--- config.mk ---
export PLATFORM = ihp-sg13g2
export DESIGN_NAME = uart_cmd_parser_flat
export DESIGN_NICKNAME = d
export VERILOG_FILES = /design/src/rtl/uart_cmd_parser_pkg.sv /design/src/rtl/uart_cmd_parser_if.sv /design/src/rtl/uart_cmd_parser_timer.sv /design/src/rtl/uart_cmd_parser.sv /design/src/flat_wrapper.sv
export SDC_FILE = /design/constraint.sdc
export NUM_CORES = 1
export LEC_CHECK = 0
export BUFFER_PORTS_ARGS = -buffer_cell sg13g2_buf_2
export CAP_MARGIN = 30
export CORE_UTILIZATION = 35
export DETAILED_ROUTE_END_ITERATION = 10
export GPL_ROUTABILITY_DRIVEN = 0
export PLACE_DENSITY = 0.68
export SYNTH_ARGS = -nofsm -noshare
export SYNTH_HDL_FRONTEND = slang
export SYNTH_HIERARCHICAL = 1
export SYNTH_SLANG_ARGS = --single-unit
--- constraint.sdc ---
create_clock -name clk -period 1.33 [get_ports clk]
set_input_delay 0.266 -clock clk [delete_from_list [all_inputs] [get_ports clk]]
set_output_delay 0.266 -clock clk [all_outputs]
set_load 0.02 [all_outputs]
--- src/rtl/uart_cmd_parser_pkg.sv ---
// Shared types and constants for the UART command parser: command byte
// layout, parser state encoding and the register offsets it addresses.
package uart_cmd_parser_pkg;

    typedef struct packed {
        logic       wr;
        logic [3:0] rsvd;
        logic [2:0] addr;
    } uart_cmd_t;

    typedef enum logic [2:0] {
        IDLE,
        WAIT_DATA,
        READ,
        WAIT_TX,
        SEND
    } uart_parser_state_t;

    localparam logic [7:0] UART_CMD_RSVD_MASK = 8'h78;

    localparam logic [2:0] UART_CR_OFFSET   = 3'd0;
    localparam logic [2:0] UART_SR_OFFSET   = 3'd1;
    localparam logic [2:0] UART_DINL_OFFSET = 3'd2;
    localparam logic [2:0] UART_DINH_OFFSET = 3'd3;
    localparam logic [2:0] UART_DOUT_OFFSET = 3'd4;

endpackage

--- src/rtl/uart_cmd_parser_if.sv ---
// Bundle between the UART receiver/transmitter/register file and the
// command parser. The parser uses the master view; its environment the slave.
interface uart_cmd_parser_if;

    logic [7:0] rx_data;
    logic       rx_data_valid;
    logic       rx_error;
    logic       tx_busy;
    logic [2:0] rwaddr;
    logic       wr_req;
    logic [7:0] wr_data;
    logic       rd_req;
    logic       tx_data_valid;
    logic       cmd_err;

    modport master (
        input  rx_data, rx_data_valid, rx_error, tx_busy,
        output rwaddr, wr_req, wr_data, rd_req, tx_data_valid, cmd_err
    );

    modport slave (
        output rx_data, rx_data_valid, rx_error, tx_busy,
        input  rwaddr, wr_req, wr_data, rd_req, tx_data_valid, cmd_err
    );

endinterface

--- src/rtl/uart_cmd_parser_timer.sv ---
// Inter-byte timer: counts enabled cycles from a clear, saturating at
// TIMEOUT_CYCLES-1 and flagging expiry while it sits there.
module uart_byte_timer #(
    parameter int TIMEOUT_CYCLES = 100000
) (
    input  logic clk,
    input  logic rst_n,
    input  logic clear,
    input  logic enable,
    output logic expired
);

    localparam int W = (TIMEOUT_CYCLES > 1) ? $clog2(TIMEOUT_CYCLES) : 1;
    localparam logic [W-1:0] LAST = W'(TIMEOUT_CYCLES - 1);

    logic [W-1:0] count_q;

    // Count enabled cycles, holding at the last value instead of wrapping.
    always_ff @(posedge clk) begin
        if (!rst_n) begin
            count_q <= '0;
        end else if (clear) begin
            count_q <= '0;
        end else if (enable && (count_q != LAST)) begin
            count_q <= count_q + W'(1);
        end
    end

    assign expired = (count_q == LAST);

endmodule

--- src/rtl/uart_cmd_parser.sv ---
// Byte-level command decoder: turns received command/data bytes into
// register write/read strobes, sequences the read byte into the transmitter
// and pulses cmd_err on malformed, timed-out or overrun traffic.
// Outputs are registered and computed one cycle ahead so each strobe lines
// up with the state it belongs to (rd_req at +1, tx_data_valid at +3).
module uart_cmd_parser
    import uart_cmd_parser_pkg::*;
#(
    parameter int TIMEOUT_CYCLES = 100000
) (
    input  logic                  clk,
    input  logic                  rst_n,
    uart_cmd_parser_if.master     bus
);

    uart_parser_state_t state_q, state_d;
    logic [2:0] rwaddr_q, rwaddr_d;
    logic [7:0] wr_data_q, wr_data_d;
    logic       wr_req_q, wr_req_d;
    logic       rd_req_q, rd_req_d;
    logic       tx_valid_q, tx_valid_d;
    logic       cmd_err_q, cmd_err_d;
    logic       timer_clear;
    logic       timer_enable;
    logic       timer_expired;
    uart_cmd_t  cmd;

    assign cmd          = uart_cmd_t'(bus.rx_data);
    assign timer_enable = (state_q == WAIT_DATA);
    assign timer_clear  = (state_q != WAIT_DATA);

    uart_byte_timer #(
        .TIMEOUT_CYCLES (TIMEOUT_CYCLES)
    ) u_timer (
        .clk     (clk),
        .rst_n   (rst_n),
        .clear   (timer_clear),
        .enable  (timer_enable),
        .expired (timer_expired)
    );

    // State and registered outputs; reset drops any command in flight.
    always_ff @(posedge clk) begin
        if (!rst_n) begin
            state_q    <= IDLE;
            rwaddr_q   <= '0;
            wr_data_q  <= '0;
            wr_req_q   <= 1'b0;
            rd_req_q   <= 1'b0;
            tx_valid_q <= 1'b0;
            cmd_err_q  <= 1'b0;
        end else begin
            state_q    <= state_d;
            rwaddr_q   <= rwaddr_d;
            wr_data_q  <= wr_data_d;
            wr_req_q   <= wr_req_d;
            rd_req_q   <= rd_req_d;
            tx_valid_q <= tx_valid_d;
            cmd_err_q  <= cmd_err_d;
        end
    end

    // Next state and next-cycle strobes from the current state and rx byte.
    always_comb begin
        state_d    = state_q;
        rwaddr_d   = rwaddr_q;
        wr_data_d  = wr_data_q;
        wr_req_d   = 1'b0;
        rd_req_d   = 1'b0;
        tx_valid_d = 1'b0;
        cmd_err_d  = 1'b0;
        unique case (state_q)
            IDLE: begin
                if (bus.rx_data_valid) begin
                    if (bus.rx_error || (cmd.rsvd != 4'd0)) begin
                        cmd_err_d = 1'b1;
                    end else if (cmd.wr) begin
                        rwaddr_d = cmd.addr;
                        state_d  = WAIT_DATA;
                    end else begin
                        rwaddr_d = cmd.addr;
                        rd_req_d = 1'b1;
                        state_d  = READ;
                    end
                end
            end
            WAIT_DATA: begin
                if (bus.rx_data_valid) begin
                    if (bus.rx_error) begin
                        cmd_err_d = 1'b1;
                    end else begin
                        wr_data_d = bus.rx_data;
                        wr_req_d  = 1'b1;
                    end
                    state_d = IDLE;
                end else if (timer_expired) begin
                    cmd_err_d = 1'b1;
                    state_d   = IDLE;
                end
            end
            READ: begin
                cmd_err_d = bus.rx_data_valid;
                state_d   = WAIT_TX;
            end
            WAIT_TX: begin
                cmd_err_d = bus.rx_data_valid;
                if (!bus.tx_busy) begin
                    tx_valid_d = 1'b1;
                    state_d    = SEND;
                end
            end
            SEND: begin
                cmd_err_d = bus.rx_data_valid;
                state_d   = IDLE;
            end
            default: begin
                state_d = IDLE;
            end
        endcase
    end

    assign bus.rwaddr        = rwaddr_q;
    assign bus.wr_data       = wr_data_q;
    assign bus.wr_req        = wr_req_q;
    assign bus.rd_req        = rd_req_q;
    assign bus.tx_data_valid = tx_valid_q;
    assign bus.cmd_err       = cmd_err_q;

endmodule
--- src/flat_wrapper.sv ---
// flat-port wrapper written by rule: the top's interface ports become plain ports
module uart_cmd_parser_flat import uart_cmd_parser_pkg::*;
#(
    parameter int TIMEOUT_CYCLES = 100000
)
  (clk, rst_n, bus_rx_data, bus_rx_data_valid, bus_rx_error, bus_tx_busy, bus_rwaddr, bus_wr_req, bus_wr_data, bus_rd_req, bus_tx_data_valid, bus_cmd_err);
  uart_cmd_parser_if bus_i ();
  input  logic clk;
  input  logic rst_n;
  input wire logic [$bits(bus_i.rx_data)-1:0] bus_rx_data;
  input wire logic [$bits(bus_i.rx_data_valid)-1:0] bus_rx_data_valid;
  input wire logic [$bits(bus_i.rx_error)-1:0] bus_rx_error;
  input wire logic [$bits(bus_i.tx_busy)-1:0] bus_tx_busy;
  output wire logic [$bits(bus_i.rwaddr)-1:0] bus_rwaddr;
  output wire logic [$bits(bus_i.wr_req)-1:0] bus_wr_req;
  output wire logic [$bits(bus_i.wr_data)-1:0] bus_wr_data;
  output wire logic [$bits(bus_i.rd_req)-1:0] bus_rd_req;
  output wire logic [$bits(bus_i.tx_data_valid)-1:0] bus_tx_data_valid;
  output wire logic [$bits(bus_i.cmd_err)-1:0] bus_cmd_err;
  assign bus_i.rx_data = bus_rx_data;
  assign bus_i.rx_data_valid = bus_rx_data_valid;
  assign bus_i.rx_error = bus_rx_error;
  assign bus_i.tx_busy = bus_tx_busy;
  assign bus_rwaddr = bus_i.rwaddr;
  assign bus_wr_req = bus_i.wr_req;
  assign bus_wr_data = bus_i.wr_data;
  assign bus_rd_req = bus_i.rd_req;
  assign bus_tx_data_valid = bus_i.tx_data_valid;
  assign bus_cmd_err = bus_i.cmd_err;
  uart_cmd_parser #(.TIMEOUT_CYCLES(TIMEOUT_CYCLES)) u_core (.clk(clk), .rst_n(rst_n), .bus(bus_i));
endmodule
# Yosys cells after proc, flatten, opt, wreduce, memory -nomap -nowiden

Cells that the tools add are included.

Input port bits: 13
Flip-flop bits (word level): 35

Reductions and logical operators: 12
Multiplexer cells: 16
$add $sub $neg: 1
Bitwise logic cells: 5
Equal/unequal tests: 11

Operator list:

| cell                                                                    | count |
|---|---|
| 17-bit by 1-bit adder with 17-bit output, second input constant         | 1 |
| 17-bit == test, second input constant                                   | 1 |
| 17-bit inequality test, second input constant                           | 1 |
| 3-bit 2-to-1 mux                                                        | 5 |
| 3-bit case mux with 4 select lines                                      | 1 |
| 3-bit AND reduction                                                     | 3 |
| 1-bit 2-to-1 mux                                                        | 8 |
| 3-bit by 2-bit == test with 1-bit output, second input constant         | 2 |
| 2-bit inequality test, second input constant                            | 3 |
| 1-bit inverter                                                          | 5 |
| 4-bit AND reduction                                                     | 1 |
| 4-bit nonzero test                                                      | 1 |
| 4-bit OR reduction                                                      | 1 |
| 3-bit by 1-bit == test with 1-bit output, second input constant         | 1 |
| 3-bit == test, second input constant                                    | 1 |
| 3-bit zero test                                                         | 1 |
| 3-bit by 1-bit inequality test with 1-bit output, second input constant | 1 |
| 3-bit by 2-bit inequality test with 1-bit output, second input constant | 1 |
| 1-bit case mux with 3 select lines                                      | 1 |
| 3-bit OR reduction                                                      | 1 |
| 2-bit 2-to-1 mux                                                        | 1 |
| 2-bit AND reduction                                                     | 1 |
| 2-bit OR reduction                                                      | 1 |
| 1-bit logical AND                                                       | 1 |
| 1-bit logical OR                                                        | 1 |

# Depth between registers and ports, before layout

Gate-level depths: netlist of the first run.

Depth in word-level cells: 5
Mapped depth: 8

# Cells and area by module

Netlist of the first run, hierarchy kept.

By module, submodules not included:

| module          | area each (um^2) | cells each | instances | sequential area each (um^2) |
|---|---|---|---|---|
| uart_byte_timer | 1665.6           | 103        | 1         | 832.8 |
| uart_cmd_parser | 1571.2           | 84         | 1         | 881.8 |

# Worst setup path before layout of the first run

Ideal clock, no wire load.

Kind: register to register
Start point: register u_core.u_timer.count_q[1]
End point: register u_core.cmd_err_q (netlist: u_core/bus.cmd_err)
Cell stages (with the launch flop): 8
Setup slack: 0.047 ns
Data required time: 1.202 ns
Arrival: 1.155 ns
Library setup time: 0.128 ns
Period minus slack after synthesis: 1.283 ns
Cells stage by stage: dfrbpq_1 nand4_1 or2_2 nor3_1 nand2b_1 o21ai_1 a22oi_1 o21ai_1

Longest elaborated chain between the ends: 4

RTL lines:

| what                               | line                        | text |
|---|---|---|
| start: declaration                 | uart_cmd_parser_timer.sv:16 | `logic [W-1:0] count_q;` |
| start signal: assignment           | uart_cmd_parser_timer.sv:25 | `count_q <= count_q + W'(1);` |
| 17-bit == test                     | uart_cmd_parser_timer.sv:29 | `assign expired = (count_q == LAST);` |
| net u_core.timer_expired           | uart_cmd_parser.sv:25       | `logic timer_expired;` |
| 1-bit 2-to-1 mux                   | uart_cmd_parser.sv:96       | `end else if (timer_expired) begin` |
| 1-bit 2-to-1 mux                   | uart_cmd_parser.sv:88       | `if (bus.rx_data_valid) begin` |
| 1-bit case mux with 3 select lines | uart_cmd_parser.sv:72       | `unique case (state_q)` |
| end signal: assignment             | uart_cmd_parser.sv:59       | `cmd_err_q <= cmd_err_d;` |
| end: declaration                   | uart_cmd_parser.sv:22       | `logic cmd_err_q, cmd_err_d;` |

The timed path passes the listed nets, and every way through them passes these cells.
A chain may end at the register's enable or synchronous reset.

# Worst setup path after layout of the first run

Start point: register u_core.state_q[1]
End point: register u_core.u_timer.count_q[14]

Longest elaborated chain between the ends: 2

RTL lines:

| what                                             | line                  | text |
|---|---|---|
| start: declaration                               | uart_cmd_parser.sv:16 | `uart_parser_state_t state_q, state_d;` |
| start signal: assignment                         | uart_cmd_parser.sv:53 | `state_q <= state_d;` |
| 3-bit by 1-bit inequality test with 1-bit output | uart_cmd_parser.sv:30 | `assign timer_clear = (state_q != WAIT_DATA);` |
| net u_core.timer_clear                           | uart_cmd_parser.sv:23 | `logic timer_clear;` |
| 2-bit OR reduction (no line)                     | n/a                   |  |

The timed path passes the listed nets, and every way through them passes these cells.

==> results of run 1 <==
state kept, by name, summed over array words and instances (netlist names):
name	flops
u_core/u_timer/count_q	17
u_core/bus.tx_data_valid	1
u_core/state_q	3
u_core/bus.rd_req	1
u_core/bus.wr_req	1
u_core/bus.cmd_err	1
u_core/bus.wr_data	8
u_core/bus.rwaddr	3
stage by stage:
step / cell area, um^2 / utilization (%) / setup WS [ns] / setup TNS, ns
finish: 3950 / 43.8 / 0.0795 / 0
global route: 3950 / 43.8 / -0.00855 / -0.00937
CTS: 3920 / 43.5 / 0.0495 / 0
detailed placement: 3760 / 41.7 / 0.0622 / 0
global placement: 3760 / 41.7 / 0.120 / 0
floorplan: 3480 / - / 0.0468 / 0
cells by family after synthesis:
logic type	count (synthesis)	share of synthesized area [%]
simple gates	96	27.9
flops	35	53.0
compound gates	27	7.90
buf+inv	12	3.03
mux	9	5.04
xor+xnor	6	2.69
other cells	2	0.448
layer usage:
layer	track usage [%]	up-vias	routed length, um
Metal1	-	814	-
Metal2	11.6	669	2950
Metal3	7.08	16	2310
Metal4	0	0	57
Metal5	0	-	0
synthesized netlist by cell type, drive strengths merged:
cell type / number / area (um^2)
or4: 1 / 14.5
mux2: 9 / 163
a21oi: 11 / 99.8
xor2: 1 / 14.5
buf: 5 / 59.9
a21o: 1 / 12.7
nand2: 13 / 94.3
or2: 2 / 20.0
nor3: 8 / 79.8
nand4: 8 / 87.1
nor2b: 4 / 39.9
or3: 3 / 38.1
nand3: 13 / 118
nand2b: 3 / 27.2
nor4: 6 / 87.1
xnor2: 5 / 72.6
nand3b: 2 / 25.4
a221oi: 1 / 14.5
tiehi: 2 / 14.5
inv: 7 / 38.1
and4: 1 / 14.5
and2: 12 / 109
nor2: 20 / 149
a22oi: 1 / 10.8
dfrbpq: 35 / 1710
o21ai: 13 / 118
layout by cell type, fill, tap and decap left out, types with 2 or more instances in the layout:
| cell | synthesis | final |
|---|---|---|
| xnor2_1 | 5 | 5 |
| and2_1 | 12 | 12 |
| nand3_1 | 13 | 13 |
| buf_4 | 1 | 9 |
| nor4_2 | 2 | 2 |
| nor4_1 | 4 | 4 |
| buf_1 | 3 | 14 |
| nor2b_1 | 3 | 3 |
| or3_1 | 3 | 3 |
| o21ai_1 | 13 | 13 |
| inv_1 | 7 | 11 |
| nand2_1 | 13 | 12 |
| nand2b_1 | 3 | 3 |
| tiehi | 2 | 35 |
| nor3_1 | 7 | 6 |
| nand3b_1 | 2 | 2 |
| nor2_1 | 19 | 19 |
| buf_2 | 0 | 29 |
| nor3_2 | 1 | 2 |
| mux2_1 | 9 | 9 |
| nand4_1 | 8 | 8 |
| a21oi_1 | 11 | 11 |
| dfrbpq_1 | 35 | 35 |
power groups by stage:
stage,registers (mW),logic (mW),clock network [mW]
final,1.43,0.0551,0.512
after global routing,1.42,0.0617,0.581
after CTS,1.42,0.0536,0.535
after detailed placement,1.44,0.0532,0
after global placement,1.44,0.0528,0
after floorplan,1.44,0.0275,0
critical path, cell delays in order (launching register included):
cell      delay [ns]
dfrbpq_1        0.19
nor2_2          0.08
nand2_2         0.08
inv_2           0.06
nand3_1         0.11
buf_2           0.13
nor4_2          0.19
buf_1           0.11
nand3_1         0.08
a21oi_1         0.08
worst paths after layout:
check / startpoint / end / cells after the start
setup reg to reg: u_core/state_q[1] / u_core/u_timer/count_q[14] / 9
hold reg to reg: u_core/bus.rwaddr[0] / u_core/bus.rwaddr[0] / 2
hold / removal: bus_tx_busy / u_core/bus.tx_data_valid / 2
setup / recovery: u_core/state_q[1] / u_core/u_timer/count_q[14] / 9
area by class of cell:
type,count,area [um^2]
clock inverters,5,27.2
multi-input cells,138,1420
repair buffers,43,365
inverters,7,39.9
tie cells,35,254
clock buffers,9,131
flip-flops and latches,35,1710
fillers,573,5070
repair_timing:
item                                    4_1_cts  5_1_grt
endpoints found under the setup margin        0        4
resized for setup                             0        4
hold buffers                                  0        0
setup buffers                                 0        2
==> results.md, run 1 <==
- Share of cells above drive strength 1: ~17%
- Setup violation total in the final timing report: 0
- Gr ovfl total: 0
- Total power: 1.99 mW
- Layout Cells excl Fill: roughly 270
- Deepest clock path buffer count: 2
- Clock share of power: roughly a quarter
- Via density: roughly 5.5
- Die area: between 15,000 and 20,000 um^2
- Die Ht: roughly 130 um
- Final nets: 282
- First-pass GRT wire length: 8690 um
- Initial core utilization: ~36%
- Vias in the first global route: 1,540
- Clock Latency Late Sink: roughly 0.23 ns
- CP Data Arrival Time: 1.34 ns
- WL per Instance: between 15 and 20 um
- Crit path capture type: register
- # DRC: 0
- Post-Route WL: between 5000 and 6000 um
- Status: complete, no violations
- Peak VDD IR: 3970 uV
- Fin. Hold Viols: 0
- Sw frac: ~14%
- Post-DP HPWL: 4120 um
- Flops & latches, synth: 35
- PortBufs: 27
- TAP cells: 0
- Antenna cells: 0
- Power per standard cell area: 504 nW/um^2
- Pins over their fanout limit: 0
- Combinational Power Share: under 10%
- # IOs: 28
- FP Rows: 25
- DR iter-0 viols: slightly above 100
- CTS Buf Count: 9
- Seq pwr share: between 70% and 80%
- Die X-Extent: ~130 um
- CTS clk-pin slew, worst paths: 0.04 ns
- CTS tree: done
- Final Max Tran Viols: 0
- Fin crit share: a little over nine tenths
- Internal: 1.70 mW
- Largest net degree at the start of global routing: 9
- Startpoint Class: register
- Leak Pwr: roughly 330 nW
- Net Switching: roughly 0.29 mW
- Highest Clock Rate: approximately 800 MHz
- Total number of vias: 1,499
- Required time of the critical path: between 1 and 1.5 ns
- Cells after DPL: ~260
- H-tree lvl count: 3
- Root buffer cell: buf_4
- Crit path max fanout: 6
- Worst min path class: input pin to register
- Worst Skew: a little over 0.007 ns
- WHS: between 0.15 and 0.2 ns
- Total GRT Usage: about 4.5%
- Area added between synthesis and finish: 22.1%
- Worst-margin pin slew: approximately 0.25 ns
- CTS Sinks: 35
- Count of cell types in the netlist: 33
- Number of max-cap violations: 0
- Post-route ant nets: 0
- DRT Pass-1 Iters: 4
- Max_slew headroom: between 90% and 100%
- Register area share after synthesis: between 50 and 60%
- Syn avg cell area: between 15 and 20 um^2
- Core area: ~9000 um^2
- Cells after synthesis: approximately 190
- R2r setup slk: around 0.079 ns
- Syn. warnings: 5
- WS Path Type: register to register
- Initial antenna violation count: 0
- Syn Std Cell Area: around 3200 um^2
- Min Clock Period, post-route: 1.25 ns
No activity file was read; power rests on OpenSTA's default activity.
==> inputs of run 2 (changes only) <==
- PLACE_DENSITY: 0.68 -> 0.66
- clock period: 1.33 -> 1.35 ns (I/O delays scaled with it)
==> run 2 against run 1 <==
  * Register-to-register slack barely moved
  * Clock skew fell by 0.0021 ns
  * Combinational power fell by 3%
  * Wire length fell by 0.75%
  * Worst hold slack improved by 0.010 ns
  * Clock power fell by 0.8%
  * Count of clock-buffer cells in the layout did not move
  * Global-route usage fell by 0.11 points
  * Highest routed layer unchanged
  * First-iteration DRC count fell by 57%
  * Sequential power barely moved
  * Via count fell by 2.5%
==> results.md, run 2 (synthesized netlist as in run 1, its figures left out) <==
- Deepest clock path buffer count: 2 (unchanged)
- Core area: 9030 um^2 (unchanged)
- Die Ht: 131 um (unchanged)
- Die X-Extent: 131 um (unchanged)
- Required time of the critical path: 1.46 ns (was 1.42 ns)
- Clock Latency Late Sink: 0.22 ns (was 0.23 ns)
- Antenna cells: 0 (unchanged)
- Via density: 5.41 (was 5.51)
- Layout Cells excl Fill: 270 (was 272)
- Total GRT Usage: 4.43% (was 4.53%)
- Max reg flops: 17 (unchanged)
- Worst Skew: 0.00502 ns (was 0.00717 ns)
- Finished Cell Area: 3930 um^2 (was 3950 um^2)
- Initial core utilization: 35.9% (unchanged)
- Root buffer cell: buf_4 (unchanged)
- Worst min path class: input pin to register (unchanged)
- # fillers: 571 (was 573)
- CTS tree: done (unchanged)
- Pins over their fanout limit: 0 (unchanged)
- CTS Buf Count: 9 (unchanged)
- Largest net degree at the start of global routing: 9 (unchanged)
- FP Rows: 25 (unchanged)
- Post-Route WL: 5280 um (was 5320 um)
- CP Data Arrival Time: 1.40 ns (was 1.34 ns)
- TAP cells: 0 (unchanged)
- CTS clk-pin slew, worst paths: 0.04 ns (about the same)
- Initial antenna violation count: 0 (unchanged)
- Number of max-cap violations: 0 (unchanged)
- H-tree lvl count: 3 (unchanged)
- Worst-margin pin slew: 0.247 ns (was 0.246 ns)
- Fin. Hold Viols: 0 (unchanged)
- Highest Clock Rate: 778 MHz (was 800 MHz)
- Peak VDD IR: 2700 uV (was 3970 uV)
- Crit path capture type: register (unchanged)
- Share of cells above drive strength 1: 17.0% (was 17.3%)
- # IOs: 28 (unchanged)
- Dpl cell area: 3760 um^2 (about the same)
- Total number of vias: 1,461 (was 1,499)
- Power per standard cell area: 500 nW/um^2 (was 504 nW/um^2)
- Largest reg by FF count: u_core/u_timer/count_q (unchanged)
- Max_slew headroom: 90.2% (about the same)
- Vias in the first global route: 1,502 (was 1,540)
- WL per Instance: 19.5 um (about the same)
- Post-DP HPWL: 4040 um (was 4120 um)
- Startpoint Class: register (unchanged)
- PortBufs: 27 (unchanged)
- Most frequent cells in the layout: dfrbpq_1 (35), tiehi (35), buf_2 (29), nor2_1 (19) (was dfrbpq_1 (35), tiehi (35), buf_2 (29), nor2_1 (19), buf_1 (14))
- Final Max Tran Viols: 0 (unchanged)
- DR iter-0 viols: 44 (was 102)
- Crit path max fanout: 6 (unchanged)
- DRT Pass-1 Iters: 4 (unchanged)
- Fin crit share: 95.2% (was 94.0%)
- First-pass GRT wire length: 8700 um (was 8690 um)
- Status: complete, no violations (unchanged)
- Leak Pwr: 328 nW (about the same)
- Min Clock Period, post-route: 1.28 ns (was 1.25 ns)
- Cells after DPL: 255 (was 256)
- Setup TNS: 0 ns (unchanged)
- Post-route ant nets: 0 (unchanged)
- WS Path Type: register to register (unchanged)
- CTS Sinks: 35 (unchanged)
- Area occupied by multi-input gates: 1420 um^2 (about the same)
- Gr ovfl total: 0 (unchanged)
- Final nets: 280 (was 282)
- # DRC: 0 (unchanged)
- Total power: 1.97 mW (was 1.99 mW)
- Die area: 17,200 um^2 (unchanged)
- Setup violation total in the final timing report: 0 (unchanged)
- Area added between synthesis and finish: 21.5% (was 22.1%)
- Register area: 1710 um^2 (unchanged)
==> run 2: cell count changes in the layout (fill, tap and decap cells not counted), sizes merged <==
cell	previous run	this run
buf	52	50
==> run 2: per-stage QoR <==
stage	utilization, %	hold slack, ns	setup WS [ns]
5_1_grt	43.6	0.166	-0.0144
4_1_cts	43.4	0.175	0.0515
3_3_place_gp	41.6	0.277	0.129
6_report	43.6	0.182	0.0654
3_5_place_dp	41.6	0.281	0.0657
2_1_floorplan	-	0.265	0.0668
==> run 2: final cells by class <==
cell class                      count  area share, %
Clock buffer                        9           3.32
Clock inverter                      5          0.692
Inverter                            7           1.01
Multi-Input combinational cell    138           36.0
Sequential cell                    35           43.6
Tie cell                           35           6.46
Timing Repair Buffer               41           8.90
==> run 2: critical path, stage by stage, from the launching register on <==
cell and delay, ns:
dfrbpq_1 0.22, nor2_2 0.08, nand2_1 0.10, inv_2 0.08, nand3_1 0.12, buf_2 0.13, nor4_2 0.20, buf_1 0.12
xnor2_1 0.09, nor2_1 0.04
==> run 2: routing by layer <==
| layer | wire (um) | share of wire (%) | up-vias | track usage, % |
|---|---|---|---|---|
| Metal1 | - | - | 810 | - |
| Metal3 | 2220 | 42 | 9 | 6.75 |
| Metal4 | 36 | 0.68 | 0 | 0 |
| Metal2 | 3020 | 57 | 642 | 11.6 |
| Metal5 | 0 | 0 | - | 0 |
==> run 2: path summary, 6_finish.rpt <==
path / start / endpoint / slack (ns) / cells after the start
min reg2reg: u_core/bus.rwaddr[1] / u_core/bus.rwaddr[1] / 0.29 / 2
max: u_core/state_q[1] / u_core/u_timer/count_q[9] / 0.07 / 9
max reg2reg: u_core/state_q[1] / u_core/u_timer/count_q[9] / 0.07 / 9
min: bus_tx_busy / u_core/state_q[2] / 0.18 / 2
==> run 2: where the power goes <==
part	switching [mW]	internal, mW
sequential	0.000739	1.40
clock	0.253	0.255
combinational	0.0343	0.0193
total	0.288	1.68
==> run 2: timing repair <==
action / 4_1_cts / 5_1_grt
setup buffers: 0 / 1
gates resized for setup: 0 / 3
hold buffers: 0 / 0
setup endpoints to repair: 0 / 3
==> inputs of run 3 (changes only) <==
- RECOVER_POWER: default -> 50
==> run 3 against run 2 <==
  * Flip-flop and latch count did not move
  * Critical path depth stayed put
  * Critical path type unchanged
  * Highest routed layer unchanged
  * Fmax up 0.22%
  * Combinational power down 3%
  * Global-route usage unchanged
  * Largest power group unchanged
  * Cell area fell by 1.1%
  * Sequential power about the same
  * Power barely moved
  * Worst setup slack improved by 0.0028 ns
  * Non-clock buffer count unchanged
==> results.md, run 3 (synthesized netlist as in run 1, its figures left out) <==
- Pins over their fanout limit: 0 (unchanged)
- Largest net degree at the start of global routing: 9 (unchanged)
- Die area: 17,200 um^2 (unchanged)
- Initial antenna violation count: 0 (unchanged)
- Via density: 5.41 (about the same)
- Status: complete, no violations (unchanged)
- Worst-margin pin slew: 0.360 ns (was 0.247 ns)
- Setup violation total in the final timing report: 0 (unchanged)
- Antenna cells: 0 (unchanged)
- Final core occ: 43.1% (was 43.6%)
- Die X-Extent: 131 um (unchanged)
- Post-Route WL: 5280 um (about the same)
- Min Clock Period, post-route: 1.28 ns (about the same)
- # DRC: 0 (unchanged)
- DRT Pass-1 Iters: 4 (unchanged)
- Initial core utilization: 35.9% (unchanged)
- Core area: 9030 um^2 (unchanged)
- WHS: 0.182 ns (about the same)
- # fillers: 581 (was 571)
- Vias in the first global route: 1,502 (unchanged)
- Root buffer cell: buf_4 (unchanged)
- TAP cells: 0 (unchanged)
- Critical R2R Launch: u_core/state_q[1] (unchanged)
- Area occupied by multi-input gates: 1410 um^2 (was 1420 um^2)
- Crit path capture type: register (unchanged)
- Worst min path class: input pin to register (unchanged)
- Hold Path Stages: 2 (unchanged)
- Post-DP HPWL: 4040 um (unchanged)
- CTS tree: done (unchanged)
- Number of max-cap violations: 0 (unchanged)
- R2r setup slk: 0.07 ns (about the same)
- Fin crit share: 95.0% (was 95.2%)
- WS Path Type: register to register (unchanged)
- Power per standard cell area: 505 nW/um^2 (was 500 nW/um^2)
- Total number of vias: 1,460 (was 1,461)
- Most frequent cells in the layout: dfrbpq_1 (35), tiehi (35), buf_1 (29), nor2_1 (19) (was dfrbpq_1 (35), tiehi (35), buf_2 (29), nor2_1 (19))
- Highest Clock Rate: 780 MHz (was 778 MHz)
- FF-to-FF End: u_core/u_timer/count_q[9] (unchanged)
- First-pass GRT wire length: 8700 um (unchanged)
- WL per Instance: 19.5 um (about the same)
- Gr ovfl total: 0 (unchanged)
- Fin. Hold Viols: 0 (unchanged)
- Required time of the critical path: 1.46 ns (about the same)
- Post-route ant nets: 0 (unchanged)
- Hold Path End: u_core/state_q[2] (unchanged)
- FP Rows: 25 (unchanged)
- R2R depth: 9 (unchanged)
- Max reg flops: 17 (unchanged)
- H-tree lvl count: 3 (unchanged)
- Startpoint Class: register (unchanged)
- CTS clk-pin slew, worst paths: 0.04 ns (about the same)
- Area added between synthesis and finish: 20.2% (was 21.5%)
- Register area: 1710 um^2 (unchanged)
- CTS Buf Count: 9 (unchanged)
- CP Data Arrival Time: 1.39 ns (was 1.40 ns)
- Worst Skew: 0.00499 ns (was 0.00502 ns)
- Final Max Tran Viols: 0 (unchanged)
- CTS Sinks: 35 (unchanged)
- Clock Latency Late Sink: 0.22 ns (about the same)
- Leak Pwr: 328 nW (about the same)
- Max_slew headroom: 85.6% (was 90.2%)
- Die Ht: 131 um (unchanged)
- Largest reg by FF count: u_core/u_timer/count_q (unchanged)
- PortBufs: 27 (unchanged)
- Deepest clock path buffer count: 2 (unchanged)
- Hold path start: bus_tx_busy (unchanged)
- Share of cells above drive strength 1: 10.4% (was 17.0%)
- # IOs: 28 (unchanged)
- Total GRT Usage: 4.43% (unchanged)
- DR iter-0 viols: 61 (was 44)
- Crit path max fanout: 6 (unchanged)
- Final nets: 280 (unchanged)
- Peak VDD IR: 6130 uV (was 2700 uV)
==> run 3: changes by cell type in the layout (fill, tap and decap cells not counted) <==
cell / change
nor4_2: -1
buf_1: +17
buf_2: -17
nor4_1: +1
==> run 3: how the worst max path moves through the flow <==
stage	from	end	slack, ns	cells after the start
6_report	u_core/state_q[1]	u_core/u_timer/count_q[9]	0.07	9
5_1_grt	u_core/state_q[1]	u_core/u_timer/count_q[9]	-0.01	9
4_1_cts	u_core/state_q[1]	u_core/u_timer/count_q[15]	0.05	8
3_5_place_dp	u_core/state_q[1]	u_core/u_timer/count_q[15]	0.07	8
3_3_place_gp	u_core/state_q[1]	u_core/u_timer/count_q[15]	0.13	8
2_1_floorplan	u_core/u_timer/count_q[1]	u_core/bus.cmd_err	0.07	7
==> run 3: stage by stage <==
stage          worst slack, ns  power, mW  setup TNS (ns)  std cells  cell area (um^2)
2_1_floorplan           0.0668       1.45               0        220              3480
5_1_grt                -0.0144       2.04         -0.0276        270              3890
4_1_cts                 0.0515       1.98               0        269              3920
3_5_place_dp            0.0657       1.47               0        255              3760
3_3_place_gp             0.129       1.47               0        255              3760
6_report                0.0681       1.96               0        270              3890
==> run 3: cell type report <==
cell class              count  share of cell area [%]
clock inverters             5                   0.699
inverters                   7                    1.03
repair buffers             41                    8.21
multi-input cells         138                    36.1
clock buffers               9                    3.36
tie cells                  35                    6.53
flip-flops and latches     35                    44.1
==> run 3: per-layer routing <==
metal,track usage [%],wire [um]
Metal5,0,0
Metal4,0,33
Metal3,6.75,2250
Metal2,11.6,2990
==> run 3: critical path, stage by stage (launching register included) <==
cell	delay, ns
dfrbpq_1	0.22
nor2_2	0.08
nand2_1	0.10
inv_2	0.08
nand3_1	0.11
buf_2	0.13
nor4_2	0.20
buf_1	0.12
xnor2_1	0.09
nor2_1	0.04
==> run 3: power by group <==
part / switching, mW / internal, mW
clock: 0.253 / 0.255
combinational: 0.0338 / 0.0182
sequential: 0.000710 / 1.40
==> run 3: what timing repair did <==
item / CTS / global route
setup buffers: 0 / 1
gates resized for setup: 0 / 3
hold buffers: 0 / 0
endpoints found under the setup margin: 0 / 3
